--- src/rtl/dh_pkg.sv ---
// rtl/dh_pkg.sv - shared width, FSM encoding and latency helper for the Diffie-Hellman datapath
// Used by mod_exp_engine (optional feature macro: MODEXP_CONST_TIME_EN).
package dh_pkg;

  localparam int DH_WIDTH  = 32;
  localparam int MM_CYCLES = DH_WIDTH + 2;

  typedef enum logic [2:0] {
    MX_IDLE   = 3'd0,
    MX_LOAD   = 3'd1,
    MX_REDUCE = 3'd2,
    MX_SQUARE = 3'd3,
    MX_MULT   = 3'd4,
    MX_NEXT   = 3'd5,
    MX_FINISH = 3'd6
  } modexp_state_t;

  // Cycles from the accepting edge to DONE; trivial covers MOD of 0 or 1.
  function automatic int modexp_latency(input int width, input int mults, input bit trivial);
    if (trivial) begin
      return 2;
    end
    return 2 + (width + 2) * (1 + width + mults);
  endfunction

endpackage

--- src/rtl/mod_mul_serial.sv ---
// rtl/mod_mul_serial.sv - bit-serial interleaved modular multiplier, p = a*b mod m
// One launch edge, WIDTH iteration edges, then done pulses for one cycle; requires a < m.
module mod_mul_serial
  import dh_pkg::*;
#(
  parameter int WIDTH = DH_WIDTH
) (
  input  logic             CLK,
  input  logic             RST,
  input  logic             start,
  input  logic [WIDTH-1:0] a,
  input  logic [WIDTH-1:0] b,
  input  logic [WIDTH-1:0] m,
  output logic             done,
  output logic [WIDTH-1:0] p
);

  localparam int CW = (WIDTH > 1) ? $clog2(WIDTH) : 1;

  logic [WIDTH:0]   r_r;
  logic [WIDTH-1:0] r_a;
  logic [WIDTH-1:0] r_b;
  logic [WIDTH-1:0] r_m;
  logic [CW-1:0]    r_cnt;
  logic             r_busy;
  logic             r_done;

  logic [WIDTH:0]   w_m_ext;
  logic [WIDTH:0]   w_dbl;
  logic [WIDTH:0]   w_red1;
  logic [WIDTH:0]   w_add;
  logic [WIDTH:0]   w_red2;

  // One extra bit keeps 2R and R+a exact for any modulus up to 2^WIDTH-1.
  always_comb begin
    w_m_ext = {1'b0, r_m};
    w_dbl   = r_r << 1;
    w_red1  = (w_dbl >= w_m_ext) ? (w_dbl - w_m_ext) : w_dbl;
    w_add   = r_b[WIDTH-1] ? (w_red1 + {1'b0, r_a}) : w_red1;
    w_red2  = (w_add >= w_m_ext) ? (w_add - w_m_ext) : w_add;
  end

  always_ff @(posedge CLK) begin
    if (RST) begin
      r_r    <= '0;
      r_a    <= '0;
      r_b    <= '0;
      r_m    <= '0;
      r_cnt  <= '0;
      r_busy <= 1'b0;
      r_done <= 1'b0;
    end else begin
      r_done <= 1'b0;
      if (start && !r_busy) begin
        r_r    <= '0;
        r_a    <= a;
        r_b    <= b;
        r_m    <= m;
        r_cnt  <= CW'(WIDTH - 1);
        r_busy <= 1'b1;
      end else if (r_busy) begin
        r_r <= w_red2;
        r_b <= r_b << 1;
        if (r_cnt == '0) begin
          r_busy <= 1'b0;
          r_done <= 1'b1;
        end else begin
          r_cnt <= r_cnt - CW'(1);
        end
      end
    end
  end

  assign done = r_done;
  assign p    = r_r[WIDTH-1:0];

endmodule

--- src/rtl/mod_exp_engine.sv ---
// rtl/mod_exp_engine.sv - left-to-right square-and-multiply RESULT = BASE^EXP mod MOD
// Define MODEXP_CONST_TIME_EN to run a MULT on every exponent bit (data-independent latency).
module mod_exp_engine
  import dh_pkg::*;
#(
  parameter int WIDTH = DH_WIDTH
) (
  input  logic             CLK,
  input  logic             RST,
  input  logic             START,
  input  logic [WIDTH-1:0] BASE,
  input  logic [WIDTH-1:0] EXP,
  input  logic [WIDTH-1:0] MOD,
  output logic             READY,
  output logic             BUSY,
  output logic             DONE,
  output logic             ERR,
  output logic [WIDTH-1:0] RESULT
);

  localparam int IW = (WIDTH > 1) ? $clog2(WIDTH) : 1;

  localparam logic [2:0] S_IDLE   = MX_IDLE;
  localparam logic [2:0] S_LOAD   = MX_LOAD;
  localparam logic [2:0] S_REDUCE = MX_REDUCE;
  localparam logic [2:0] S_SQUARE = MX_SQUARE;
  localparam logic [2:0] S_MULT   = MX_MULT;
  localparam logic [2:0] S_FINISH = MX_FINISH;

  logic [2:0]       r_state;
  logic             r_launched;
  logic [WIDTH-1:0] r_base;
  logic [WIDTH-1:0] r_exp;
  logic [WIDTH-1:0] r_mod;
  logic [WIDTH-1:0] r_acc;
  logic [WIDTH-1:0] r_b;
  logic [WIDTH-1:0] r_result;
  logic [IW-1:0]    r_idx;
  logic             r_err;
  logic             r_done;

  logic             w_ready;
  logic             w_op_state;
  logic             w_mm_start;
  logic             w_mm_done;
  logic             w_bit;
  logic             w_last_bit;
  logic             w_do_mult;
  logic [WIDTH-1:0] w_mm_a;
  logic [WIDTH-1:0] w_mm_b;
  logic [WIDTH-1:0] w_mm_p;

  // DONE cycle still reads as busy so READY reappears one cycle later.
  assign w_ready    = (r_state == S_IDLE) && !r_done;
  assign w_op_state = (r_state == S_REDUCE) || (r_state == S_SQUARE) || (r_state == S_MULT);
  assign w_mm_start = w_op_state && !r_launched;
  assign w_bit      = r_exp[r_idx];
  assign w_last_bit = (r_idx == '0);

`ifdef MODEXP_CONST_TIME_EN
  assign w_do_mult = 1'b1;
`else
  assign w_do_mult = w_bit;
`endif

  always_comb begin
    w_mm_a = r_acc;
    w_mm_b = r_acc;
    case (r_state)
      S_REDUCE: begin
        w_mm_a = WIDTH'(1);
        w_mm_b = r_base;
      end
      S_MULT: begin
        w_mm_b = r_b;
      end
      default: begin
      end
    endcase
  end

  mod_mul_serial #(
    .WIDTH(WIDTH)
  ) u_mod_mul (
    .CLK  (CLK),
    .RST  (RST),
    .start(w_mm_start),
    .a    (w_mm_a),
    .b    (w_mm_b),
    .m    (r_mod),
    .done (w_mm_done),
    .p    (w_mm_p)
  );

  always_ff @(posedge CLK) begin
    if (RST) begin
      r_state    <= S_IDLE;
      r_launched <= 1'b0;
      r_base     <= '0;
      r_exp      <= '0;
      r_mod      <= '0;
      r_acc      <= '0;
      r_b        <= '0;
      r_result   <= '0;
      r_idx      <= '0;
      r_err      <= 1'b0;
      r_done     <= 1'b0;
    end else begin
      r_done <= 1'b0;
      case (r_state)
        S_IDLE: begin
          if (START && w_ready) begin
            r_base  <= BASE;
            r_exp   <= EXP;
            r_mod   <= MOD;
            r_err   <= 1'b0;
            r_state <= S_LOAD;
          end
        end
        S_LOAD: begin
          if (r_mod == '0) begin
            r_err   <= 1'b1;
            r_acc   <= '0;
            r_state <= S_FINISH;
          end else if (r_mod == WIDTH'(1)) begin
            r_acc   <= '0;
            r_state <= S_FINISH;
          end else begin
            r_acc   <= WIDTH'(1);
            r_idx   <= IW'(WIDTH - 1);
            r_state <= S_REDUCE;
          end
        end
        S_REDUCE: begin
          if (!r_launched) begin
            r_launched <= 1'b1;
          end else if (w_mm_done) begin
            r_b        <= w_mm_p;
            r_launched <= 1'b0;
            r_state    <= S_SQUARE;
          end
        end
        // The bit-step decision is folded into the capture edge of each op.
        S_SQUARE: begin
          if (!r_launched) begin
            r_launched <= 1'b1;
          end else if (w_mm_done) begin
            r_acc      <= w_mm_p;
            r_launched <= 1'b0;
            if (w_do_mult) begin
              r_state <= S_MULT;
            end else if (w_last_bit) begin
              r_state <= S_FINISH;
            end else begin
              r_idx   <= r_idx - IW'(1);
              r_state <= S_SQUARE;
            end
          end
        end
        S_MULT: begin
          if (!r_launched) begin
            r_launched <= 1'b1;
          end else if (w_mm_done) begin
            r_acc      <= w_bit ? w_mm_p : r_acc;
            r_launched <= 1'b0;
            if (w_last_bit) begin
              r_state <= S_FINISH;
            end else begin
              r_idx   <= r_idx - IW'(1);
              r_state <= S_SQUARE;
            end
          end
        end
        S_FINISH: begin
          r_result <= r_acc;
          r_done   <= 1'b1;
          r_state  <= S_IDLE;
        end
        default: begin
          r_state <= S_IDLE;
        end
      endcase
    end
  end

  assign READY  = w_ready;
  assign BUSY   = ~w_ready;
  assign DONE   = r_done;
  assign ERR    = r_err;
  assign RESULT = r_result;

endmodule

--- config.mk ---
export PLATFORM = asap7
export DESIGN_NAME = mod_exp_engine
export DESIGN_NICKNAME = d
export VERILOG_FILES = /design/src/rtl/dh_pkg.sv /design/src/rtl/mod_mul_serial.sv /design/src/rtl/mod_exp_engine.sv
export SDC_FILE = /design/constraint.sdc
export NUM_CORES = 1
export LEC_CHECK = 0
export BUFFER_PORTS_ARGS = -buffer_cell BUFx4_ASAP7_75t_R
export CORE_MARGIN = 3
export CORE_UTILIZATION = 63
export CORNER = WC
export CTS_CLUSTER_DIAMETER = 10
export DETAILED_ROUTE_END_ITERATION = 6
export GPL_ROUTABILITY_DRIVEN = 0
export HOLD_SLACK_MARGIN = 8.0
export MAX_ROUTING_LAYER = M5
export PLACE_DENSITY = 0.94
export SLEW_MARGIN = 40
export SYNTH_ARGS = -nofsm -noshare
export SYNTH_HDL_FRONTEND = slang
export SYNTH_SLANG_ARGS = --single-unit
--- constraint.sdc ---
# times in ps, capacitances in fF
create_clock -name CLK -period 2040 [get_ports CLK]
set_clock_uncertainty 20 [all_clocks]
set_input_delay 102 -clock CLK [delete_from_list [all_inputs] [get_ports CLK]]
set_output_delay 102 -clock CLK [all_outputs]
set_load 5 [all_outputs]
* Word-level counts from Yosys, hierarchy flattened
Index checks and enable logic that the tools add are counted.
** Storage, ports and cells
- Flip-flop bits (word level) :: 338
- Logic and storage cells :: 124
- Output and inout port bits :: 36
** Cells by class
- Reduce and logical (&&, ||, !) cells :: 26
- Order comparisons :: 3
- Eq/ne operators :: 19
- Bitwise operators :: 2
- Add/sub/neg operators :: 5
- Mux-type cells :: 51
** Operators with widths (number)
- $mux W32 :: 9
- $pmux W32 S3 :: 1
- $ge A33 B32 Y1 :: 2
- $mux W33 :: 2
- $pmux W32 S2 :: 1
- $mux W5 :: 11
- $add A33 B32 Y33 :: 1
- $mux W3 :: 11
- $sub A33 B32 Y33 :: 1
- $eq A32 B1 Y1 const B :: 1
- $logic_not A32 Y1 :: 1
- $sub A32 B32 Y32 :: 1
- $ne A2 B2 Y1 const B :: 8
- $pmux W3 S5 :: 1
- $pmux W5 S3 :: 1
- $mux W1 :: 12
- $logic_not A5 Y1 :: 2
- $ne A2 B1 Y1 const B :: 5
- $sub A5 B1 Y5 const B :: 2
- $reduce_and A8 Y1 :: 1
- $reduce_and A7 Y1 :: 1
- $eq A3 B2 Y1 const B :: 2
- $eq A3 B3 Y1 const B :: 2
- $lt A5 B6 Y1 const B :: 1
- other kinds (15) :: 26

* Logic depth before layout (Yosys ltp)
Gate-level depths: netlist of the first run.
- Depth after elaboration :: 7
- Depth in mapped cells :: 39
- Depth with buffers taken out :: 32

* Cells and area by module
Synthesis of the first run repeated with hierarchy kept, for this count alone.
** Unflattened totals
- Cells, all modules :: 3628
- Area, all modules :: 430.649 sq um
** Modules (own cells, without submodules)
- mod_mul_serial :: area each 279.849 sq um, cells each 2388, instances 1
- mod_exp_engine :: area each 150.801 sq um, cells each 1240, instances 1

* Worst setup path after synthesis of the first run
OpenSTA, ideal clock, no wires.
- Path type :: reg-to-reg
- From :: reg u_mod_mul.r_m[1]
- To :: reg u_mod_mul.r_r[30]
- Arrival :: 1708.6 ps
- Buffers on the path :: 7
- Stages on the path, launching flop included :: 39
- Setup time :: 7.9 ps
- Slack :: 303.5 ps
- Period minus slack after synthesis :: 1736.5 ps
- Required time :: 2012.1 ps
- Path through :: DFFHQNx1 -> FAx1 -> INVx1 -> MAJx2 -> MAJx2 -> AO221x1 -> BUFx6f -> AO21x2 -> AOI211x1 -> NAND2x2 -> BUFx2 -> BUFx2 -> AO21x1 -> BUFx2 -> FAx1 -> INVx1 -> AND2x2 -> OR3x1 -> (+3 left out) -> INVx1 -> OAI21x1 -> AOI21x1 -> AO221x1 -> MAJx2 -> OA211x2 -> AOI22x1 -> OA31x2 -> OA21x2 -> OA21x2 -> OA211x2 -> OR3x1 -> BUFx6f -> NAND2x2 -> BUFx6f -> AO21x1 -> OA211x2 -> BUFx6f
** On the way
- Longest elaborated chain between the ends :: 6
- Elaborated cells between the ends (all ways) :: 8
- Those cells by class :: add/sub: 3; order compare: 2; mux: 3
** Ends and longest elaborated chain
- from (decl) :: line mod_mul_serial.sv:23 : logic [WIDTH-1:0] r_m;
- from (signal assigned) :: line mod_mul_serial.sv:58 : r_m <= m;
- $sub A33 B32 Y33 or $ge A33 B32 Y1 (tied branches) :: line mod_mul_serial.sv:38 : w_red1 = (w_dbl >= w_m_ext) ? (w_dbl - w_m_ext) : w_dbl;
- $mux W33 :: line mod_mul_serial.sv:38
- $add A33 B32 Y33 :: line mod_mul_serial.sv:39 : w_add = r_b[WIDTH-1] ? (w_red1 + {1'b0, r_a}) : w_red1;
- $mux W33 :: line mod_mul_serial.sv:39
- $sub A32 B32 Y32 or $ge A33 B32 Y1 (tied branches) :: line mod_mul_serial.sv:40 : w_red2 = (w_add >= w_m_ext) ? (w_add - w_m_ext) : w_add;
- $mux W32 * :: line mod_mul_serial.sv:40
- to (signal assigned) :: line mod_mul_serial.sv:62 : r_r <= w_red2;
- to (decl) :: line mod_mul_serial.sv:20 : logic [WIDTH:0] r_r;
Every way passes the cells marked *; elsewhere a longest branch is shown, timed or not.
A chain may end at the register's enable or synchronous reset.

* Final worst setup path of the first run
- From :: reg u_mod_mul.r_m[0]
- To :: reg u_mod_mul.r_r[16]
Same word-level chain as after synthesis.

==> flow_summary.toml, run 1 <==
[status]
outcome = "finished clean"

[placement]
hpwl_um = 7780
numPortBuffers = 134

[grt]
grt_use_m3_pct = 23.2
grt_pass1_vias = 27307
grt_max_degree = 80
grt_pass1_wl_um = 15200
busiest_layer = "M2"
use_m2_pct = 25.8
track_usage_pct = 15.0
grt_util_m4_pct = 4.86
grt_overflow_total = 0

[floorplan]
io_pins = 135
core_area_um2 = 639
num_rows = 93
start_util_pct = 64.2
die_h_um = 31.5
die_x_um = 31.5
die-area_um2 = 993

[clock_network]
clk_pin_slew_ps = 29
htreeDepth = 1
cts_buffers = 19
cts_tree = "built"
root_buffer = "BUFx8"
ctsResizeCount = 0
cts_hold_buf = 0
cts.sinks = 338
clock_latency_ps = 131
cts.path.max_buffers = 3
cts_setup_buffers = 0

[min_path]
worstHoldPathCells = 2
hp-class = "primary input to flip-flop"

[drt]
drc = 0
routed_wl_um = 10600
wl_per_cell_um = 3.11
drt-vias-per-instance = 9.52
drtPass1Iterations = 5
detail-route-antenna-nets = 0
vias = 32451
drt_iter0_markers = 1077

[setup_path]
cp_num_buf_inv = 3
critical_path.top_delay_family = "compound AO/OA/AOI/OAI gates"
cp_slowest_stage_delay_ps = 131
setup.worst_path.end = "u_mod_mul.r_r[16]"
worstRegToRegCells = 28
crit_cells = 28
r2r-end = "u_mod_mul.r_r[16]"
critPathMaxFanout = 23
regToRegSetupSlack_ps = 216
end_kind = "flip-flop"
required_ps = 2123
critPathKind = "flip-flop to flip-flop"
rr_startpoint = "u_mod_mul.r_m[0]"
worst_path_max_delay_cell = "DFFHQNx1"
arrival_ps = 1907
start_kind = "flip-flop"
cp-startpoint = "u_mod_mul.r_m[0]"

[final_layout]
drive_above_1_share_pct = 41.5
antenna_cells = 0
regArea_um2 = 98.7
final_nets = 3266
area_growth_pct = 1.39
fillers = 2627
multi_input_area_um2 = 269

[sta]
relSlewSlack_pct = 34.7
hold_viol_final = 0
setup_viol = 0
worst_pin_slew_ps = 209
tns_ps = 0
rsz0062_at_grt = "no"
final.min_clock_period_ps = 1824
slew_violations = 0
finalCritPeriodShare_pct = 89.4
fmax_mhz = 548

[logic_synthesis]
async_flop_share_pct = 0
netlist_instances = 3355
synth_compound_area_share_pct = 32.1
synth_comb_area_leader = "compound AO/OA/AOI/OAI gates"
synthDistinctLibCells = 55
ys_seq_area_share_pct = 24.0
synth_top_cell_area_share_pct = 24.0
yosys_register_bits = 338
synthFlopType = "DFFHQNx1"
synth-simple-area-share_pct = 26.4
synth_top_cell_by_area = "DFFHQNx1"
synth_fa_ha_area_share_pct = 1.50
synth-xor-area-share_pct = 5.64
synth.cell_area_um2 = 410
avgSynthCellArea_um2 = 0.122
yosysWarnings = 1
syn-num-nets = 3459
ys_top_cells_by_area = "DFFHQNx1 (24%), OA211x2 (8.4%), NAND2x1 (7.4%)"

[run]
maxCapViolCount = 0
final cells by class:
class | count | area share, %
Timing Repair Buffer | 230 | 5.97
Tap cell | 233 | 1.63
Clock buffer | 23 | 1.54
Sequential cell | 338 | 23.7
Multi-Input combinational cell | 2387 | 64.7
Inverter | 186 | 1.98
Clock inverter | 10 | 0.453
layer usage:
| metal | share of wire (%) | wire, um | vias to the layer above |
|---|---|---|---|
| M1 | - | - | 11443 |
| M2 | 31 | 3280 | 17153 |
| M3 | 48 | 5080 | 3547 |
| M4 | 18 | 1920 | 308 |
| M5 | 2.9 | 302 | 0 |
| M6 | 0 | 0 | 0 |
| M7 | 0 | 0 | - |
Yosys cell counts (all sizes together), types with 20 or more instances:
cell type  instances
OA21             160
OR4               58
AO221             27
AND2             184
OA222             31
AO22              22
OA22              36
OAI21             60
OA211            296
XNOR2            127
NAND2            348
NAND3             29
AO211             36
MAJ               39
OR2               77
NOR2             119
AOI211            32
AND3             124
AND4              54
BUF              444
INV              186
AO21             168
OR3              123
DFFHQN           338
AO31              20
AOI21             45
OAI22             43
worst register-to-register path, delay by kind of cell (launching register included):
kind	cells	stage delay, ps
adders and majority gates	4	217
and+or+nand+nor	7	467
AOI/OAI and AO/OA	13	807
xor gates and xnor gates	1	51
DFF	1	131
buffers and inverters	3	108
through the flow:
stage / cell area (um^2) / cells / hold slack (ps) / setup slack [ps] / utilization, %
after floorplan: 410 / 3355 / 60.7 / 304 / -
after global placement: 399 / 3310 / 62.9 / 214 / 62.4
after detailed placement: 403 / 3337 / 66.2 / 267 / 63.1
after CTS: 411 / 3370 / 8.35 / 263 / 64.4
after global routing: 416 / 3407 / 7.72 / 204 / 65.1
final: 416 / 3407 / 11.4 / 216 / 65.1
state kept, by name, indices dropped and copies added, names as in the netlist:
name,flops
u_mod_mul.r_b,32
u_mod_mul.done,1
r_mod,32
ERR,1
r_b,32
u_mod_mul.r_cnt,5
r_launched,1
u_mod_mul.r_m,32
r_base,32
r_state,3
r_idx,5
u_mod_mul.r_a,32
r_acc,32
u_mod_mul.r_r,32
RESULT,32
u_mod_mul.r_busy,1
DONE,1
r_exp,32
how the worst min path moves through the flow:
stage / startpoint / to / slack (ps)
after floorplan: u_mod_mul.r_cnt[4] / u_mod_mul.done / 61
after global placement: u_mod_mul.r_cnt[4] / u_mod_mul.done / 63
after global routing: MOD[23] / r_mod[23] / 8
final: MOD[31] / r_mod[31] / 11
after CTS: MOD[27] / r_mod[27] / 8
after detailed placement: u_mod_mul.r_cnt[4] / u_mod_mul.done / 66
cells in the final DEF (no fill, tap or decap), types with 13 or more instances in the layout:
master | Yosys | final
INVx1 | 186 | 182
DFFHQNx1 | 338 | 333
NOR3x1 | 16 | 16
BUFx4 | 0 | 136
AO31x2 | 20 | 20
OA31x2 | 16 | 16
OA222x2 | 31 | 31
AO211x2 | 36 | 36
BUFx16f | 0 | 22
XOR2x2 | 15 | 15
NAND2x1 | 345 | 345
MAJx2 | 39 | 39
OA21x2 | 160 | 160
AOI21x1 | 45 | 45
OAI22x1 | 43 | 43
AO22x1 | 21 | 21
NOR2x1 | 119 | 119
AND5x1 | 13 | 13
AND4x1 | 52 | 52
AO32x1 | 16 | 16
AO21x1 | 165 | 165
NAND3x1 | 29 | 29
XNOR2x2 | 115 | 115
OR4x1 | 58 | 58
OAI21x1 | 60 | 60
BUFx3 | 23 | 18
AND3x1 | 122 | 122
AND2x2 | 179 | 179
OR3x1 | 123 | 123
AO221x1 | 26 | 26
AOI221x1 | 13 | 13
BUFx6f | 15 | 20
BUFx2 | 402 | 43
OR2x2 | 77 | 77
OA22x2 | 36 | 36
OA211x2 | 296 | 296
AOI211x1 | 32 | 32
OR5x1 | 15 | 15
logic make-up (layout without fill, tap and decap cells):
logic type	after synthesis	in the layout
flip-flops	338	338
buffers and inverters	630	449
AND/OR/NAND/NOR	1161	1161
AO/OA/AOI/OAI	1039	1039
XOR/XNOR	143	143
adder cells (fa/ha/maj)	44	44
Power of run 1 is left out: the tool's default activity adds up to more than one toggle a clock period on the data nets, which glitch-free logic cannot reach.
==> run 2, diff against run 1 <==
- CORE_MARGIN: 3 -> default
- CORE_UTILIZATION: 63 -> 64
- CTS_BUF_LIST: default -> BUFx2_ASAP7_75t_R
- PLACE_DENSITY: 0.94 -> 0.95
==> run 2 against run 1 <==
  * The flow now finishes with violations (hold timing)
  * Clock-buffer cell count rose by 54
  * Non-clock buffer count rose by 227
  * Global-route usage rose by 7.3 points
==> flow_summary.toml, run 2 (synthesized netlist as in run 1, its figures left out) <==
[drt]
vias = 37224
drt_iter0_markers = 1491
drt-vias-per-instance = 10.1
drc = 0
routed_wl_um = 13200
m3_length_um = 6360
wl_per_cell_um = 3.58
highest_layer = "M5"
drt-m2-wl_um = 3400
dr_wl_m4_um = 2660
drtPass1Iterations = 5
detail-route-antenna-nets = 0

[sta]
final.min_clock_period_ps = 1854
hold_viol_final = 1
slew_violations = 0
fmax_mhz = 539
finalCritPeriodShare_pct = 90.9
hold_ws_ps = -1.31
tns_ps = 0
worst_slack_ps = 186
relSlewSlack_pct = 31.9
worst_pin_slew_ps = 218
setup_viol = 0
rsz0062_at_grt = "no"

[status]
violations = "hold timing"
outcome = "finished, violations left"

[clock_network]
cts_buffers = 54
cts.sinks = 338
cts_tree = "built"
htreeDepth = 2
ctsResizeCount = 0
clk_pin_slew_ps = 69
root_buffer = "BUFx2"
cts.path.max_buffers = 3
clock_latency_ps = 190

[final_layout]
regArea_um2 = 98.7
area_growth_pct = 4.97
antenna_cells = 0
multi_input_area_um2 = 269
fillers = 2023
final_nets = 3528
mostFrequentLayoutCells = "BUFx2 (355), NAND2x1 (345), DFFHQNx1 (334), OA211x2 (296), INVx1 (182)"
drive_above_1_share_pct = 46.3
mostFrequentLayoutCell = "BUFx2"

[grt]
track_usage_pct = 22.3
grt_overflow_total = 0
grt_max_degree = 99
grt_pass1_vias = 29399
grt_pass1_wl_um = 16400

[floorplan]
num_rows = 93
start_util_pct = 64.6
die_h_um = 27.3
die_x_um = 27.3
core_area_um2 = 635
io_pins = 135
die-area_um2 = 746

[setup_path]
required_ps = 2183
cp_slowest_stage_delay_ps = 147
critical_path.top_delay_family = "compound AO/OA/AOI/OAI gates"
cp_num_buf_inv = 3
start_kind = "flip-flop"
crit_cells = 27
arrival_ps = 1997
critPathKind = "flip-flop to flip-flop"
end_kind = "flip-flop"
worstRegToRegCells = 27
worst_path_max_delay_cell = "DFFHQNx1"
cp_common_cell = "AND4x1"
critPathMaxFanout = 23

[placement]
post-place-ws_ps = 281
numPortBuffers = 134
hpwl_um = 7470

[min_path]
hp-class = "primary input to flip-flop"
worstHoldPathCells = 4

[run]
maxCapViolCount = 0
run 2: path summary, 6_finish.rpt:
| check | startpoint | slack (ps) | end |
|---|---|---|---|
| setup / recovery | u_mod_mul.r_m[0] | 186 | u_mod_mul.r_r[0] |
| hold reg to reg | r_acc[19] | 65 | u_mod_mul.r_a[19] |
| setup reg to reg | u_mod_mul.r_m[0] | 186 | u_mod_mul.r_r[0] |
| hold / removal | EXP[0] | -1 | r_exp[0] |
run 2: metal layers:
metal  global-route usage [%]  vias up
M1                          -    11995
M2                       39.1    18353
M3                       35.2     5827
M4                       5.36     1049
M5                       3.73        0
M6                          -        0
M7                          -        -
run 2: per-stage QoR:
step / utilization (%) / instances / area (um^2)
after floorplan: - / 3355 / 410
after global routing: 67.8 / 3694 / 430
final: 67.8 / 3694 / 430
after detailed placement: 63.3 / 3332 / 402
after CTS: 66.6 / 3619 / 423
after global placement: 62.9 / 3312 / 399
run 2: timing repair:
item                                    in CTS  in global routing
hold buffers                               194                 63
hold endpoints to repair                   102                 77
setup buffers                                0                  0
endpoints found under the setup margin       0                  0
run 2: layout make-up:
| cell class | count | area share, % |
|---|---|---|
| clock buffers | 77 | 1.30 |
| clock inverters | 16 | 0.244 |
| inverters | 186 | 1.91 |
| multi-input cells | 2387 | 62.5 |
| flip-flops and latches | 338 | 22.9 |
| well taps | 233 | 1.58 |
| repair buffers | 457 | 9.56 |
run 2: worst min-delay path, cell delays in order:
cell	delay (ps)
BUFx2	24
BUFx4	38
BUFx2	29
OA211x2	47
Power of run 2 is left out for the same reason.
==> run 3, diff against run 2 <==
- CELL_PAD_IN_SITES_DETAIL_PLACEMENT: default -> 0
- CELL_PAD_IN_SITES_GLOBAL_PLACEMENT: default -> 1
- CORE_ASPECT_RATIO: default -> 0.7
- CORE_UTILIZATION: 64 -> 51
- RECOVER_POWER: default -> 100
==> run 3 against run 2 <==
  * The flow finishes with violations (slew limit)
  * Hold slack improved by 38 ps
  * Critical path depth increased by 5
  * Clock-buffer cell count decreased by 1
  * Flip-flop and latch count unchanged
  * Design area decreased by 0.17%
  * Setup slack got worse by 31 ps
  * Via count decreased by 11%
  * Sequential share of layout area about the same
  * First-iteration DRC count decreased by 30%
  * Largest cell class unchanged
==> flow_summary.toml, run 3 (synthesized netlist as in run 1, its figures left out) <==
[setup_path]
arrival_ps = 2015
end_kind = "flip-flop"
required_ps = 2169
worst_path_max_delay_cell = "NAND2x1"
worstRegToRegCells = 32
cp_slowest_stage_delay_ps = 152
start_kind = "flip-flop"
critPathKind = "flip-flop to flip-flop"
critPathMaxFanout = 16

[grt]
grt_pass1_wl_um = 15700
grt_pass1_vias = 27480
grt_overflow_total = 0
grt_max_degree = 101
track_usage_pct = 17.3

[placement]
hpwl_um = 8090
numPortBuffers = 134

[clock_network]
ctsResizeCount = 0
cts_buffers = 51
cts_setup_buffers = 0
cts_tree = "built"
clock_latency_ps = 177
clk_pin_slew_ps = 54
root_buffer = "BUFx2"
cts_hold_buf = 195
cts.path.max_buffers = 3
htreeDepth = 2
cts.sinks = 338

[drt]
wl_per_cell_um = 3.00
drtPass1Iterations = 7
drc = 0
drt_iter0_markers = 1049
detail-route-antenna-nets = 0
routed_wl_um = 11100
drt-vias-per-instance = 8.96
vias = 33248
m3_length_um = 5120
dr_wl_m4_um = 1820
drt-m2-wl_um = 3970

[sta]
worst_pin_slew_ps = 480
setup_viol = 0
final.min_clock_period_ps = 1886
hold_viol_final = 0
relSlewSlack_pct = -50.0
finalCritPeriodShare_pct = 92.4
fmax_mhz = 530
rsz0062_at_grt = "no"
slew_violations = 206
tns_ps = 0

[floorplan]
die_x_um = 35.9
num_rows = 87
die_h_um = 25.7
io_pins = 135
core_area_um2 = 795
start_util_pct = 51.5
die-area_um2 = 923

[final_layout]
mostFrequentLayoutCells = "BUFx2 (419), NAND2x1 (346), DFFHQNx1 (333), OA211x2 (296), INVx1 (184)"
mostFrequentLayoutCell = "BUFx2"
drive_above_1_share_pct = 46.7
antenna_cells = 0
area_growth_pct = 4.78
final_nets = 3566

[status]
outcome = "finished, violations left"
violations = "slew limit"

[min_path]
hp-class = "primary input to flip-flop"
worstHoldPathCells = 4

[run]
maxCapViolCount = 0
==> run 3: worst paths after layout <==
kind,from,slack (ps),endpoint
min,START,37,r_exp[21]
min reg2reg,r_acc[12],57,u_mod_mul.r_a[12]
max,u_mod_mul.r_r[0],154,u_mod_mul.r_r[29]
max reg2reg,u_mod_mul.r_r[0],154,u_mod_mul.r_r[29]
==> run 3: critical path: cells and delay by family (launching register included) <==
| family | cells | cell delay (ps) |
|---|---|---|
| DFF | 1 | 108 |
| AOI/OAI and AO/OA | 16 | 824 |
| and+or+nand+nor | 4 | 287 |
| adders and majority gates | 7 | 380 |
| buffers and inverters | 5 | 221 |
==> run 3: layer usage <==
layer / part of all wire, % / up-vias / global-route usage, %
M1: - / 12060 / -
M2: 36 / 17949 / 33.7
M3: 46 / 2980 / 24.8
M4: 16 / 259 / 5.24
M5: 1.9 / 0 / 1.49
M6: 0 / 0 / -
M7: 0 / - / -
==> run 3: through the flow <==
stage                     instance area (um^2)  hold slack, ps  utilization [%]  setup WS [ps]  std cells
after floorplan                            410            60.7                -            304       3355
after global placement                     399            61.3             50.1            283       3297
after detailed placement                   403            64.2             50.7            252       3324
after CTS                                  424            10.7             53.3            242       3602
after global routing                       430            17.8             54.0            107       3710
final                                      430            36.7             54.0            154       3710
==> run 3: area by class of cell <==
| class | instances | area, um^2 |
|---|---|---|
| fillers | 3747 | 366 |
| multi-input cells | 2387 | 269 |
| flip-flops and latches | 338 | 98.7 |
| repair buffers | 498 | 41.7 |
| inverters | 186 | 8.16 |
| well taps | 218 | 6.36 |
| clock buffers | 76 | 5.54 |
| clock inverters | 7 | 0.423 |
Power of run 3 is left out for the same reason.
